## src/rtl/systolic_feeder_if.sv

```systemverilog
// Bus between the systolic feeder and its surroundings: the element load
// handshake on one side, the skewed row/column streams and control towards
// the 3x3 processing-element array on the other.
interface systolic_feeder_if #(
  parameter int unsigned DATA_SIZE = 8
) ();

  logic                 in_valid;
  logic [DATA_SIZE-1:0] in_data;
  logic                 in_ready;

  logic [DATA_SIZE-1:0] a1;
  logic [DATA_SIZE-1:0] a2;
  logic [DATA_SIZE-1:0] a3;
  logic [DATA_SIZE-1:0] b1;
  logic [DATA_SIZE-1:0] b2;
  logic [DATA_SIZE-1:0] b3;

  logic                 pe_clr;
  logic                 busy;
  logic                 done;

  // Producer of matrix elements and consumer of the streams
  modport master (
    output in_valid,
    output in_data,
    input  in_ready,
    input  a1,
    input  a2,
    input  a3,
    input  b1,
    input  b2,
    input  b3,
    input  pe_clr,
    input  busy,
    input  done
  );

  // The feeder itself
  modport slave (
    input  in_valid,
    input  in_data,
    output in_ready,
    output a1,
    output a2,
    output a3,
    output b1,
    output b2,
    output b3,
    output pe_clr,
    output busy,
    output done
  );

endinterface

```

## src/rtl/systolic_feeder.sv

```systemverilog
// Systolic feeder for a 3x3 output-stationary matrix multiply array.
// Collects A then B (row-major, 18 elements), clears the array accumulators,
// streams skewed rows of A into the left edge and columns of B into the top
// edge over 5 cycles, waits 2 cycles for the far corner, then pulses done.
module systolic_feeder #(
  parameter int unsigned DATA_SIZE = 8
) (
  input  logic          clk,
  input  logic          reset,
  systolic_feeder_if.slave bus
);

  typedef enum logic [2:0] {
    StLoad,
    StClear,
    StStream,
    StDrain,
    StDone
  } state_e;

  state_e               state;
  logic [4:0]           load_cnt;
  // Stream step in StStream (0..4), reused as the drain cycle counter
  logic [2:0]           step;

  logic [DATA_SIZE-1:0] mat_a [9];
  logic [DATA_SIZE-1:0] mat_b [9];

  logic [DATA_SIZE-1:0] a_q [3];
  logic [DATA_SIZE-1:0] b_q [3];
  logic [DATA_SIZE-1:0] a_nxt [3];
  logic [DATA_SIZE-1:0] b_nxt [3];

  logic                 pe_clr_q;
  logic                 busy_q;
  logic                 done_q;
  logic                 in_ready_q;

  logic                 accept;
  logic [2:0]           t_sel;

  assign accept = (state == StLoad) && bus.in_valid;

  // Matrix storage; no reset needed since contents are only streamed after a full reload
  always_ff @(posedge clk) begin
    if (accept) begin
      if (load_cnt < 5'd9) begin
        mat_a[load_cnt[3:0]] <= bus.in_data;
      end else begin
        mat_b[4'(load_cnt - 5'd9)] <= bus.in_data;
      end
    end
  end

  // Stream values for the step about to be presented: step 0 when leaving
  // CLEAR, otherwise the step after the current one
  always_comb begin
    t_sel = (state == StClear) ? 3'd0 : step + 3'd1;
    for (int i = 0; i < 3; i++) begin
      a_nxt[i] = '0;
      b_nxt[i] = '0;
      if (int'(t_sel) >= i && int'(t_sel) - i <= 2) begin
        // Row i of A enters i cycles late; column i of B likewise
        a_nxt[i] = mat_a[4'(i * 3 + int'(t_sel) - i)];
        b_nxt[i] = mat_b[4'((int'(t_sel) - i) * 3 + i)];
      end
    end
  end

  // Control FSM with registered outputs
  always_ff @(posedge clk or negedge reset) begin
    if (!reset) begin
      state      <= StLoad;
      load_cnt   <= '0;
      step       <= '0;
      pe_clr_q   <= 1'b0;
      busy_q     <= 1'b0;
      done_q     <= 1'b0;
      in_ready_q <= 1'b1;
      for (int i = 0; i < 3; i++) begin
        a_q[i] <= '0;
        b_q[i] <= '0;
      end
    end else begin
      pe_clr_q <= 1'b0;
      done_q   <= 1'b0;
      for (int i = 0; i < 3; i++) begin
        a_q[i] <= '0;
        b_q[i] <= '0;
      end
      unique case (state)
        StLoad: begin
          if (bus.in_valid) begin
            if (load_cnt == 5'd17) begin
              state      <= StClear;
              load_cnt   <= '0;
              pe_clr_q   <= 1'b1;
              busy_q     <= 1'b1;
              in_ready_q <= 1'b0;
            end else begin
              load_cnt <= load_cnt + 5'd1;
            end
          end
        end
        StClear: begin
          state <= StStream;
          step  <= '0;
          for (int i = 0; i < 3; i++) begin
            a_q[i] <= a_nxt[i];
            b_q[i] <= b_nxt[i];
          end
        end
        StStream: begin
          if (step == 3'd4) begin
            state <= StDrain;
            step  <= '0;
          end else begin
            step <= step + 3'd1;
            for (int i = 0; i < 3; i++) begin
              a_q[i] <= a_nxt[i];
              b_q[i] <= b_nxt[i];
            end
          end
        end
        StDrain: begin
          if (step == 3'd1) begin
            state  <= StDone;
            step   <= '0;
            done_q <= 1'b1;
          end else begin
            step <= step + 3'd1;
          end
        end
        StDone: begin
          state      <= StLoad;
          load_cnt   <= '0;
          busy_q     <= 1'b0;
          in_ready_q <= 1'b1;
        end
        default: begin
          state      <= StLoad;
          load_cnt   <= '0;
          step       <= '0;
          busy_q     <= 1'b0;
          in_ready_q <= 1'b1;
        end
      endcase
    end
  end

  assign bus.in_ready = in_ready_q;
  assign bus.pe_clr   = pe_clr_q;
  assign bus.busy     = busy_q;
  assign bus.done     = done_q;
  assign bus.a1       = a_q[0];
  assign bus.a2       = a_q[1];
  assign bus.a3       = a_q[2];
  assign bus.b1       = b_q[0];
  assign bus.b2       = b_q[1];
  assign bus.b3       = b_q[2];

endmodule
```

## src/flat_wrapper.sv

```systemverilog
// flat-port wrapper written by rule: the top's interface ports become plain ports
module systolic_feeder_flat 
#(
  parameter int unsigned DATA_SIZE = 8
)
  (clk, reset, bus_in_valid, bus_in_data, bus_in_ready, bus_a1, bus_a2, bus_a3, bus_b1, bus_b2, bus_b3, bus_pe_clr, bus_busy, bus_done);
  systolic_feeder_if #(.DATA_SIZE(DATA_SIZE)) bus_i ();
  input  logic clk;
  input  logic reset;
  input wire logic [$bits(bus_i.in_valid)-1:0] bus_in_valid;
  input wire logic [$bits(bus_i.in_data)-1:0] bus_in_data;
  output wire logic [$bits(bus_i.in_ready)-1:0] bus_in_ready;
  output wire logic [$bits(bus_i.a1)-1:0] bus_a1;
  output wire logic [$bits(bus_i.a2)-1:0] bus_a2;
  output wire logic [$bits(bus_i.a3)-1:0] bus_a3;
  output wire logic [$bits(bus_i.b1)-1:0] bus_b1;
  output wire logic [$bits(bus_i.b2)-1:0] bus_b2;
  output wire logic [$bits(bus_i.b3)-1:0] bus_b3;
  output wire logic [$bits(bus_i.pe_clr)-1:0] bus_pe_clr;
  output wire logic [$bits(bus_i.busy)-1:0] bus_busy;
  output wire logic [$bits(bus_i.done)-1:0] bus_done;
  assign bus_i.in_valid = bus_in_valid;
  assign bus_i.in_data = bus_in_data;
  assign bus_in_ready = bus_i.in_ready;
  assign bus_a1 = bus_i.a1;
  assign bus_a2 = bus_i.a2;
  assign bus_a3 = bus_i.a3;
  assign bus_b1 = bus_i.b1;
  assign bus_b2 = bus_i.b2;
  assign bus_b3 = bus_i.b3;
  assign bus_pe_clr = bus_i.pe_clr;
  assign bus_busy = bus_i.busy;
  assign bus_done = bus_i.done;
  systolic_feeder #(.DATA_SIZE(DATA_SIZE)) u_core (.clk(clk), .reset(reset), .bus(bus_i));
endmodule
```

## config.mk

```make
export PLATFORM = asap7
export DESIGN_NAME = systolic_feeder_flat
export DESIGN_NICKNAME = d
export VERILOG_FILES = /design/src/rtl/systolic_feeder_if.sv /design/src/rtl/systolic_feeder.sv /design/src/flat_wrapper.sv
export SDC_FILE = /design/constraint.sdc
export NUM_CORES = 1
export LEC_CHECK = 0
export BUFFER_PORTS_ARGS = -buffer_cell BUFx4_ASAP7_75t_R
export CAP_MARGIN = 25
export CORE_MARGIN = 1
export CORE_UTILIZATION = 50
export CORNER = BC
export CTS_BUF_LIST = BUFx4_ASAP7_75t_R BUFx8_ASAP7_75t_R
export CTS_CLUSTER_SIZE = 25
export DETAILED_ROUTE_END_ITERATION = 16
export PLACE_DENSITY = 0.69
export SLEW_MARGIN = 20
export SYNTH_ARGS = -nofsm -noshare
export SYNTH_HDL_FRONTEND = slang
export SYNTH_SLANG_ARGS = --single-unit
```

## constraint.sdc

```tcl
# times in ps, capacitances in fF
create_clock -name clk -period 625 [get_ports clk]
set_input_delay 125 -clock clk [delete_from_list [all_inputs] [get_ports clk]]
set_output_delay 125 -clock clk [all_outputs]
set_load 3 [all_outputs]
```

# == Word-level counts from Yosys, hierarchy flattened ==
# Memories as Yosys holds them, arrays and structs flattened.
# Index checks and enable logic that the tools add are counted.
# totals
reg_bits,63
ramBits,144
output_inout_bits,52
word_cells,95
memories,2
# memory_table
memory,words,width,read_ports,rd_ports_with_merged_regs,write_ports,line_no,text
u_core.mat_a,9,8,3,0,1,systolic_feeder.sv:26,logic [DATA_SIZE-1:0] mat_a [9];
u_core.mat_b,9,8,3,0,1,systolic_feeder.sv:27,logic [DATA_SIZE-1:0] mat_b [9];
# classes
add_sub_neg,11
multipliers,3
magnitude_cmp,6
n_eq_ne,11
n_mux,39
bitwise,1
reduce_logical,9
# op_table
operator,count
24-bit case mux with 2 select lines,2
"32-bit by 3-bit less-or-equal comparator with 1-bit output, second input constant",2
"32-bit by 3-bit multiplier with 4-bit output, second input constant",2
24-bit two-way mux,2
8-bit two-way mux,6
3-bit two-way mux,7
1-bit two-way mux,15
3-bit case mux with 4 select lines,1
5-bit two-way mux,2
5-bit case mux with 2 select lines,1
3-bit case mux with 3 select lines,1
"3-bit by 1-bit equality test with 1-bit output, second input constant",2
"3-bit by 2-bit equality test with 1-bit output, second input constant",2
"3-bit equality test, second input constant",2
"5-bit by 1-bit adder with 5-bit output, second input constant",1
"5-bit equality test, second input constant",1
"5-bit by 4-bit < comparator with 1-bit output, second input constant",1
"2-bit by 3-bit adder with 4-bit output, first input constant",1
"3-bit by 3-bit adder with 4-bit output, first input constant",1
"4-bit by 2-bit adder with 4-bit output, second input constant",1
"4-bit by 3-bit adder with 4-bit output, second input constant",1
"3-bit by 2-bit multiplier with 4-bit output, second input constant",1
"2-bit by 1-bit inequality test with 1-bit output, second input constant",2
"2-bit inequality test, second input constant",2
18 further kinds,21

# == Longest topological paths before layout ==
# Gate-level depths: netlist of the first run.
# An unclocked memory read counts as a cell.
# logic_depth
ltp_word,9
mapped_depth,9
mapped_depth_nobuf,5

# == Worst setup path after synthesis of the first run ==
# OpenSTA, ideal clock, no wires.
# synth_timing
path_type,input -> register
startpoint,input port bus_in_valid
endpoint,memory u_core.mat_b[5][7]
arrival_time_ps,264.9
path_slack_ps,345.1
cell_stages,8
cell_sequence,AND4x1 BUFx6f INVx2 OR5x1 BUFx3 BUFx6f NAND2x1 OA21x2
# synth_via
elab_chain_cells,3
# synth_lines
item,line_no,text
start: declaration,flat_wrapper.sv:10,input wire logic [$bits(bus_i.in_valid)-1:0] bus_in_valid;
1-bit logical AND,systolic_feeder.sv:42,assign accept = (state == StLoad) && bus.in_valid;
1-bit two-way mux,systolic_feeder.sv:46,if (accept) begin
1-bit two-way mux (implied by the code),systolic_feeder.sv:50,mat_b[4'(load_cnt - 5'd9)] <= bus.in_data;
end: declaration,systolic_feeder.sv:27,
# Every way passes these cells.

# == Final worst setup path of the first run ==
# layout_timing
startpoint,register u_core.step[1]
endpoint,register u_core.b_q (netlist bit u_core.bus.b2[7])
# layout_via
elab_chain_cells,9
# layout_lines
item,line_no,text
start: declaration,systolic_feeder.sv:24,logic [2:0] step;
start signal: assignment,systolic_feeder.sv:118,step <= step + 3'd1;
start signal: assignment,systolic_feeder.sv:131,step <= step + 3'd1;
3-bit by 1-bit adder with 3-bit output,systolic_feeder.sv:58,t_sel = (state == StClear) ? 3'd0 : step + 3'd1;
3-bit two-way mux,systolic_feeder.sv:58,
3-bit by 1-bit subtractor with 4-bit output,"systolic_feeder.sv:62, systolic_feeder.sv:65",
32-bit by 3-bit multiplier with 4-bit output,systolic_feeder.sv:65,b_nxt[i] = mat_b[4'((int'(t_sel) - i) * 3 + i)];
4-bit by 2-bit adder with 4-bit output,systolic_feeder.sv:65,
memory read 9 x 8 bit,-,
8-bit two-way mux,systolic_feeder.sv:62,if (int'(t_sel) >= i && int'(t_sel) - i <= 2) begin
24-bit two-way mux,systolic_feeder.sv:114,if (step == 3'd4) begin
24-bit case mux with 2 select lines *,systolic_feeder.sv:91,unique case (state)
end signal: indexed assignment,systolic_feeder.sv:110,b_q[i] <= b_nxt[i];
end signal: indexed assignment,systolic_feeder.sv:121,b_q[i] <= b_nxt[i];
end: declaration,systolic_feeder.sv:30,logic [DATA_SIZE-1:0] b_q [3];
# Mark *: on every way between the ends. The rest lies on a longest branch, timed or not.
# A chain may end at the register's enable or synchronous reset.

==> impl_results.md, run 1 <==
* Setup crit end kind: flop
* Cell taking the most area after synthesis: DFFHQNx1
* Worst slew pin tran at 212 ps
* Gr ovfl total at 0
* Worst Path Max Fanout at 37
* TritonCTS Buffers at 25
* MaxCap Viol Count at 0
* Yosys reg bits at 207
* Critical Path Start Type: flop
* Arrival time worst endpoint at 416 ps
* Die Area at 386 sq um
* Ys Warns at 1
* Cell Count Post-Placement at 1303
* GRT Util Overall at 0.107
* Worst-skew pair later-pin latency at 73 ps
* Final setup viols at 0
* CTS tree: built
* WP data required at 680 ps
* Final Wtd Congestion at 0.569
* Port bufs at 62
* Via count at 10800
* Worst-case clock buffer depth at 3
* Finished Core Util at 0.542
* Clock slew at reported path FFs at 12 ps
* Register area share after synthesis at 0.423
* Slew margin rel. at 0.339
* Vias per inst at 7.99
* Post-DP HPWL at 2.24 mm
* Share of layout cells above drive strength 1 at 0.330
* # nets final at 1211
* Area occupied by multi-input gates at 77.3 sq um
* XOR/XNOR share of the synthesized area at 0.00721
* Pin count of the biggest net entering global routing at 64
* Post-Synthesis Cells at 1144
* Synth top area cells: DFFHQNx1 27%, DFFASRHQNx1 15%, OA21x2 10%
* CTS Hold Buffers Added at 0
* Row count at 65
* Post-Layout Cell Count at 1349
* Starting Density at 0.504
* CTS root buf: BUFx4
* Sequential power share at 0.335
* Skew final at 5.35 ps
* Final Power at 3.04 mW
* Setup_tns at 0 ps
* Post-CTS Setup Bufs at 0
* M2 Routed Length at 1.42 mm
* Pleak at 95.5 nW
* Area of the mapped netlist at 156 sq um
* Routed WL at 3.48 mm
* Post-synthesis simple-gate area fraction at 0.214
* Number of inserted diodes at 0
* Drt drc at 0
* Setup CP Type: flop to flop
* Register area at 65.9 sq um
* Core Area at 309 sq um
* Wire length on M3 at 1.58 mm
* I/O Pins at 63
* Initial DRC Count at 369
* CTS Sinks at 207
* Status: finished clean
* WL/cell at 2.58 microns
* HP Class: flop to flop
* Comb pwr share at 0.522
* Synth top area share at 0.270
* Global-route wire length before repair at 5.26 mm
* Fill count at 1654
* CTS resizes at 0
* Largest family of logic cells by synthesized area: compound AO/OA/AOI/OAI gates
* Layout area overhead at 7.61%
* Fin crit share at 0.577
* Compound-Gate Fraction of Synth Area at 0.276
* Clock network power share at 0.144
* Pwr/cell area at 18200 nW/um^2
* Die W at 19.6 microns
* Vias in the first global route at 9360
* Post-route ant nets at 0
* CTS H-Tree Depth at 1
* First-pass DRT Iterations at 4
* M4 wire length at 412 microns
* Adder-Cell Fraction of Synth Area at 0
* Crit path time final at 361 ps
* Slew Viols, Final at 0
* Fin. Hold Viols at 0
* Syn Area/Cell at 0.136 sq um
* Unique masters post-synth at 42
* Switching fraction of total power at 0.372
* Fmax at 2770 MHz
* Pint at 1.91 mW
* Psw at 1.13 mW
* RSZ-0062 raised after global routing: false
* Worst VDD drop at 5.41 mV
* Die extent in y at 19.6 microns
## worst paths after layout
| check | start | endpoint | slack [ps] | cells after the start |
|---|---|---|---|---|
| max | u_core.step[1] | u_core.bus.b2[7] | 264 | 5 |
| min | u_core.bus.busy | u_core.bus.busy | 40 | 1 |
| max reg2reg | u_core.step[1] | u_core.bus.b2[7] | 264 | 5 |
| min reg2reg | u_core.bus.busy | u_core.bus.busy | 40 | 1 |
| max in group asynchronous | reset | u_core.bus.in_ready | 500 | 1 |
| min in group asynchronous | reset | u_core.load_cnt[2] | 74 | 1 |
## cells by family (layout without fill, tap and decap cells)
group | count (synthesis) | in the layout
AOI/OAI and AO/OA | 375 | 375
other | 1 | 63
and+or+nand+nor | 363 | 363
xor gates and xnor gates | 7 | 7
buffers and inverters | 191 | 204
DFF | 207 | 207
## cell usage after synthesis, drive strengths merged
master     count
AOI21          4
OR5            3
NOR2          57
AO33           6
AO32          29
OAI21          2
XNOR2          5
OR2           17
NAND2        146
BUF           98
OA31          13
OA21         153
INV           93
AO31           3
DFFASRHQN     63
NOR3           1
AO22          16
AND4           9
AND3          32
AND5           2
OA211         16
OR3           24
AOI22          6
AOI211        15
AND2          63
AO221         26
TIEHI          1
OR4            1
XOR2           2
AO21          86
DFFHQN       144
NAND3          8
## critical path: stages, from the launching register on
cell	delay, ps
DFFASRHQNx1	122
INVx2	85
OR3x1	42
AND4x1	32
OA211x2	40
AOI211x1	10
## power groups by stage
stage / sequential (mW) / clock [mW] / combinational, mW
2_1_floorplan: 0.997 / 0 / 1.46
3_3_place_gp: 1.03 / 0 / 1.56
5_1_grt: 1.03 / 0.457 / 1.65
3_5_place_dp: 1.03 / 0 / 1.58
4_1_cts: 1.02 / 0.440 / 1.58
6_report: 1.02 / 0.438 / 1.59
## flip-flops by register name, summed over array words and instances (netlist names)
register             flops
u_core.mat_b            72
u_core.bus.a3            8
u_core.bus.busy          1
u_core.bus.a1            8
u_core.bus.b1            8
u_core.mat_a            72
u_core.bus.b3            8
u_core.bus.a2            8
u_core.bus.in_ready      1
u_core.step              3
u_core.load_cnt          5
u_core.bus.b2            8
u_core.bus.pe_clr        1
u_core.bus.done          1
u_core.state             3
## stage by stage
stage                     hold WS (ps)  cell area, sq um  worst slack [ps]
final                             40.0               167               264
after global routing              41.7               167               259
after CTS                         40.6               167               276
after detailed placement          40.3               161               282
after global placement            40.1               160               285
after floorplan                   38.2               158               345
## routing by layer
metal	GRT usage	up-vias	share of wire
M1	-	3978	-
M2	0.282	5985	0.41
M3	0.203	745	0.46
M4	0.0240	77	0.12
M5	0.0148	0	0.018
M6	0	0	0
M7	0	-	0
## cell type report
class	count	area share
Clock buffer	40	0.0370
Clock inverter	6	0.00226
Inverter	93	0.0247
Multi-Input combinational cell	745	0.462
Sequential cell	207	0.393
Tap cell	130	0.0226
Tie cell	63	0.0165
Timing Repair Buffer	65	0.0421
## placed cells by master, fill, tap and decap left out, types with 3 or more instances in the layout
cell,count
AO32x1,29
INVx2,9
OA21x2,153
DFFASRHQNx1,63
OA211x2,16
NOR2x1,57
AO21x1,85
NAND3x1,8
TIEHIx1,63
AOI21x1,4
AO33x2,6
AO221x1,26
INVx1,88
AND3x1,31
OR5x1,3
BUFx8,29
NAND2x1,143
AND4x1,7
OR2x2,17
AO22x1,16
AND2x2,60
AO31x2,3
XNOR2x2,5
AOI22x1,6
BUFx4,73
AOI211x1,15
OR3x1,24
AND2x4,3
NAND2x2,3
OA31x2,13
DFFHQNx1,144
No activity file was read; power rests on OpenSTA's default activity.
==> run 2, diff against run 1 <==
--- a/config.mk
+++ b/config.mk
@@ -5,6 +5,7 @@
 export SDC_FILE = /design/constraint.sdc
 export NUM_CORES = 1
 export LEC_CHECK = 0
+export ABC_AREA = 1
 export BUFFER_PORTS_ARGS = -buffer_cell BUFx4_ASAP7_75t_R
 export CAP_MARGIN = 25
 export CORE_MARGIN = 1
==> constraint.sdc (replaced) <==
# times in ps, capacitances in fF
create_clock -name clk -period 370 [get_ports clk]
set_input_delay 74 -clock clk [delete_from_list [all_inputs] [get_ports clk]]
set_output_delay 74 -clock clk [all_outputs]
set_load 3 [all_outputs]
==> run 2 against run 1 <==
Effect of this change:
- critical endpoint is now u_core.mat_b[1][0]
- worst hold slack worse by 31 ps
- wire length is 0.29% lower
- largest power group unchanged
- critical path depth is 3 higher
- maximum frequency is 13% higher
- core utilization is 0.42 points higher
- synthesized cell count is 11% higher
- largest cell class unchanged
- register-to-register slack worse by 210 ps
==> impl_results.md, run 2 <==
* Area of the mapped netlist at 168 sq um (+8.2%)
* Die Area at 414 sq um (+7.4%)
* CTS resizes at 0 (unchanged)
* Drt drc at 0 (unchanged)
* Register area share after synthesis at 0.391 (-0.0322)
* Cell taking the most area after synthesis: DFFHQNx1
* Top post-synthesis cells by count: 156 x AOI21x1, 144 x DFFHQNx1, 141 x NOR2x1
* Slew margin rel. at 0.498 (+0.159)
* Post-CTS Setup Bufs at 0 (unchanged)
* WL/cell at 2.31 microns (-11%)
* Worst-skew pair later-pin latency at 72 ps (about the same)
* Share of layout cells above drive strength 1 at 0.172 (-0.158)
* Arrival time worst endpoint at 374 ps (-42 ps)
* CP Launch Point: u_core.state[0]
* Fmax at 3140 MHz (+13%)
* Fin. Hold Viols at 0 (unchanged)
* Top_reg_cell synth: DFFHQNx1
* Comb pwr share at 0.597 (+0.075)
* Setup CP Type: flop to flop
* Skew final at 5.37 ps (+0.0158 ps)
* RR Startpoint: u_core.state[0]
* Worst-case clock buffer depth at 3 (unchanged)
* Routed WL at 3.47 mm (-0.29%)
* Pwr/cell area at 31900 nW/um^2 (+75%)
* Number of inserted diodes at 0 (unchanged)
* Crit path time final at 319 ps (-42.3 ps)
* WP data required at 425 ps (-255 ps)
* Row count at 67 (+3.1%)
* Slew Viols, Final at 0 (unchanged)
* Die W at 20.4 microns (+3.6%)
* Synth top area share at 0.249 (-0.0205)
* Post-Synthesis Cells at 1268 (+11%)
* Vias per inst at 7.36 (-7.9%)
* Unique masters post-synth at 39 (-7.1%)
* Worst Reg-to-Reg Cells at 8 (+3)
* Pint at 3.01 mW (+58%)
* Post-DP HPWL at 2.54 mm (+14%)
* Area occupied by multi-input gates at 87.9 sq um (+14%)
* M4 wire length at 375 microns (-9.0%)
* Worst slew pin tran at 161 ps (-51.0 ps)
* Pin count of the biggest net entering global routing at 50 (-22%)
* Setup_tns at 0 ps (unchanged)
* RSZ-0062 raised after global routing: false
* GRT Util Overall at 0.102 (-0.00540)
* Final Power at 5.76 mW (+89%)
* Synth top area cells: DFFHQNx1 25%, DFFASRHQNx1 14%, AOI21x1 11%
* Starting Density at 0.509 (+0.00487)
* Setup crit end kind: flop
* Layout area overhead at 7.40%
* Vias in the first global route at 9606 (+2.6%)
* Via count at 11100 (+2.6%)
* Commonest non-fill, non-tap cell in the layout: AOI21x1
* Fin crit share at 0.861 (+0.284)
* I/O Pins at 63 (unchanged)
* Yosys reg bits at 207 (unchanged)
* Switching fraction of total power at 0.477 (+0.105)
* CTS Sinks at 207 (unchanged)
* Ys Warns at 1 (unchanged)
* Gr ovfl total at 0 (unchanged)
* TritonCTS Buffers at 24 (-4.0%)
* Status: finished clean
* CTS H-Tree Depth at 1 (unchanged)
* Critical Path Start Type: flop
* Clock network power share at 0.111 (-0.033)
* M2 Routed Length at 1.48 mm (+4.1%)
* Initial DRC Count at 234 (-37%)
* Port bufs at 62 (unchanged)
* Pleak at 92.7 nW (-3.0%)
* Psw at 2.75 mW (+140%)
* Most frequent cells in the layout: 156 x AOI21x1, 144 x DFFHQNx1, 141 x NOR2x1
* Reg2Reg Setup Slack at 51 ps (-213 ps)
* Final setup viols at 0 (unchanged)
* Die extent in y at 20.4 microns (+3.6%)
* Core Area at 331 sq um (+7.2%)
* CTS tree: built
* Post-route ant nets at 0 (unchanged)
* # nets final at 1367 (+13%)
* Worst Path Max Fanout at 12 (-68%)
* Syn Area/Cell at 0.133 sq um (-2.4%)
* CTS Hold Buffers Added at 0 (unchanged)
* Worst VDD drop at 7.94 mV (+47%)
* Clock slew at reported path FFs at 13 ps (about the same)
* Fill count at 1680 (+1.6%)
* Wire length on M3 at 1.54 mm (-2.6%)
* First-pass DRT Iterations at 3 (-1)
* Most common cell in the netlist: AOI21x1
* Async SR Flop Fraction at 0.304 (unchanged)
* Crit path to: u_core.mat_b[1][0]
* Final Wtd Congestion at 0.576 (+1.1%)
* Global-route wire length before repair at 5.32 mm (+1.0%)
* CTS root buf: BUFx4
* MaxCap Viol Count at 0 (unchanged)
* Sequential power share at 0.292 (-0.043)
* Worst R2R End: u_core.mat_b[1][0]
* HP Class: input pin to asynchronous set/reset pin
* Register area at 65.9 sq um (unchanged)
## run 2: cell types whose count changed in the layout (fill, tap and decap cells not counted), sizes merged, moves of 61 or more
cell	change
OAI21	+118
AOI21	+152
NOR2	+95
INV	+61
OA21	-106
## run 2: worst min-delay path by stage
stage,from,to,slack (ps),depth (start not counted)
2_1_floorplan,u_core.mat_b[0][2],u_core.mat_b[0][2],41,2
3_3_place_gp,u_core.mat_a[1][1],u_core.mat_a[1][1],42,2
3_5_place_dp,u_core.mat_b[0][2],u_core.mat_b[0][2],43,2
4_1_cts,reset,u_core.bus.b2[3],10,1
5_1_grt,reset,u_core.bus.b2[2],6,1
6_report,reset,u_core.bus.b2[5],9,1
## run 2: layer usage
metal | track usage | part of all wire
M6 | 0 | 0
M7 | 0 | 0
M5 | 0.0172 | 0.020
M4 | 0.0220 | 0.11
M2 | 0.276 | 0.43
M3 | 0.186 | 0.44
## run 2: critical path, stage by stage, from the launching register on
cell         delay (ps)
DFFASRHQNx1          71
NAND2x2              30
NOR2x2               16
NAND2x2              24
INVx2                16
AND3x1               46
NAND2x1              65
NAND2x1              16
OAI21x1               8
## run 2: final cells by class
cell class | instances | share of cell area
clock buffer | 30 | 0.0262
clock inverter | 10 | 0.00355
inverter | 150 | 0.0385
multi-input combinational | 829 | 0.486
sequential | 207 | 0.364
tap | 134 | 0.0216
tie | 63 | 0.0152
timing repair buffer | 81 | 0.0448
## run 2: cells by family after synthesis
logic type	after synthesis	synth area share
XOR/XNOR	3	0.00286
buffers and inverters	231	0.0867
AND/OR/NAND/NOR	384	0.234
AO/OA/AOI/OAI	442	0.285
other	1	0.000260
flip-flops	207	0.391
## run 2: stage by stage
stage | util | setup WS, ps | hold WS (ps) | cells | cell area, sq um
floorplan | - | 158 | 41.3 | 1330 | 171
global placement | 0.530 | 73.1 | 42.4 | 1464 | 176
detailed placement | 0.530 | 65.1 | 42.5 | 1464 | 176
CTS | 0.546 | 58.0 | 10.2 | 1504 | 181
global route | 0.546 | 43.9 | 5.56 | 1504 | 181
finish | 0.546 | 51.4 | 8.73 | 1504 | 181
## run 2: power groups by stage
stage | clock network [mW] | logic [mW] | registers, mW
after floorplan | 0 | 3.09 | 1.63
after global placement | 0 | 3.41 | 1.71
after detailed placement | 0 | 3.42 | 1.71
after CTS | 0.646 | 3.43 | 1.68
after global routing | 0.674 | 3.60 | 1.70
final | 0.642 | 3.44 | 1.68
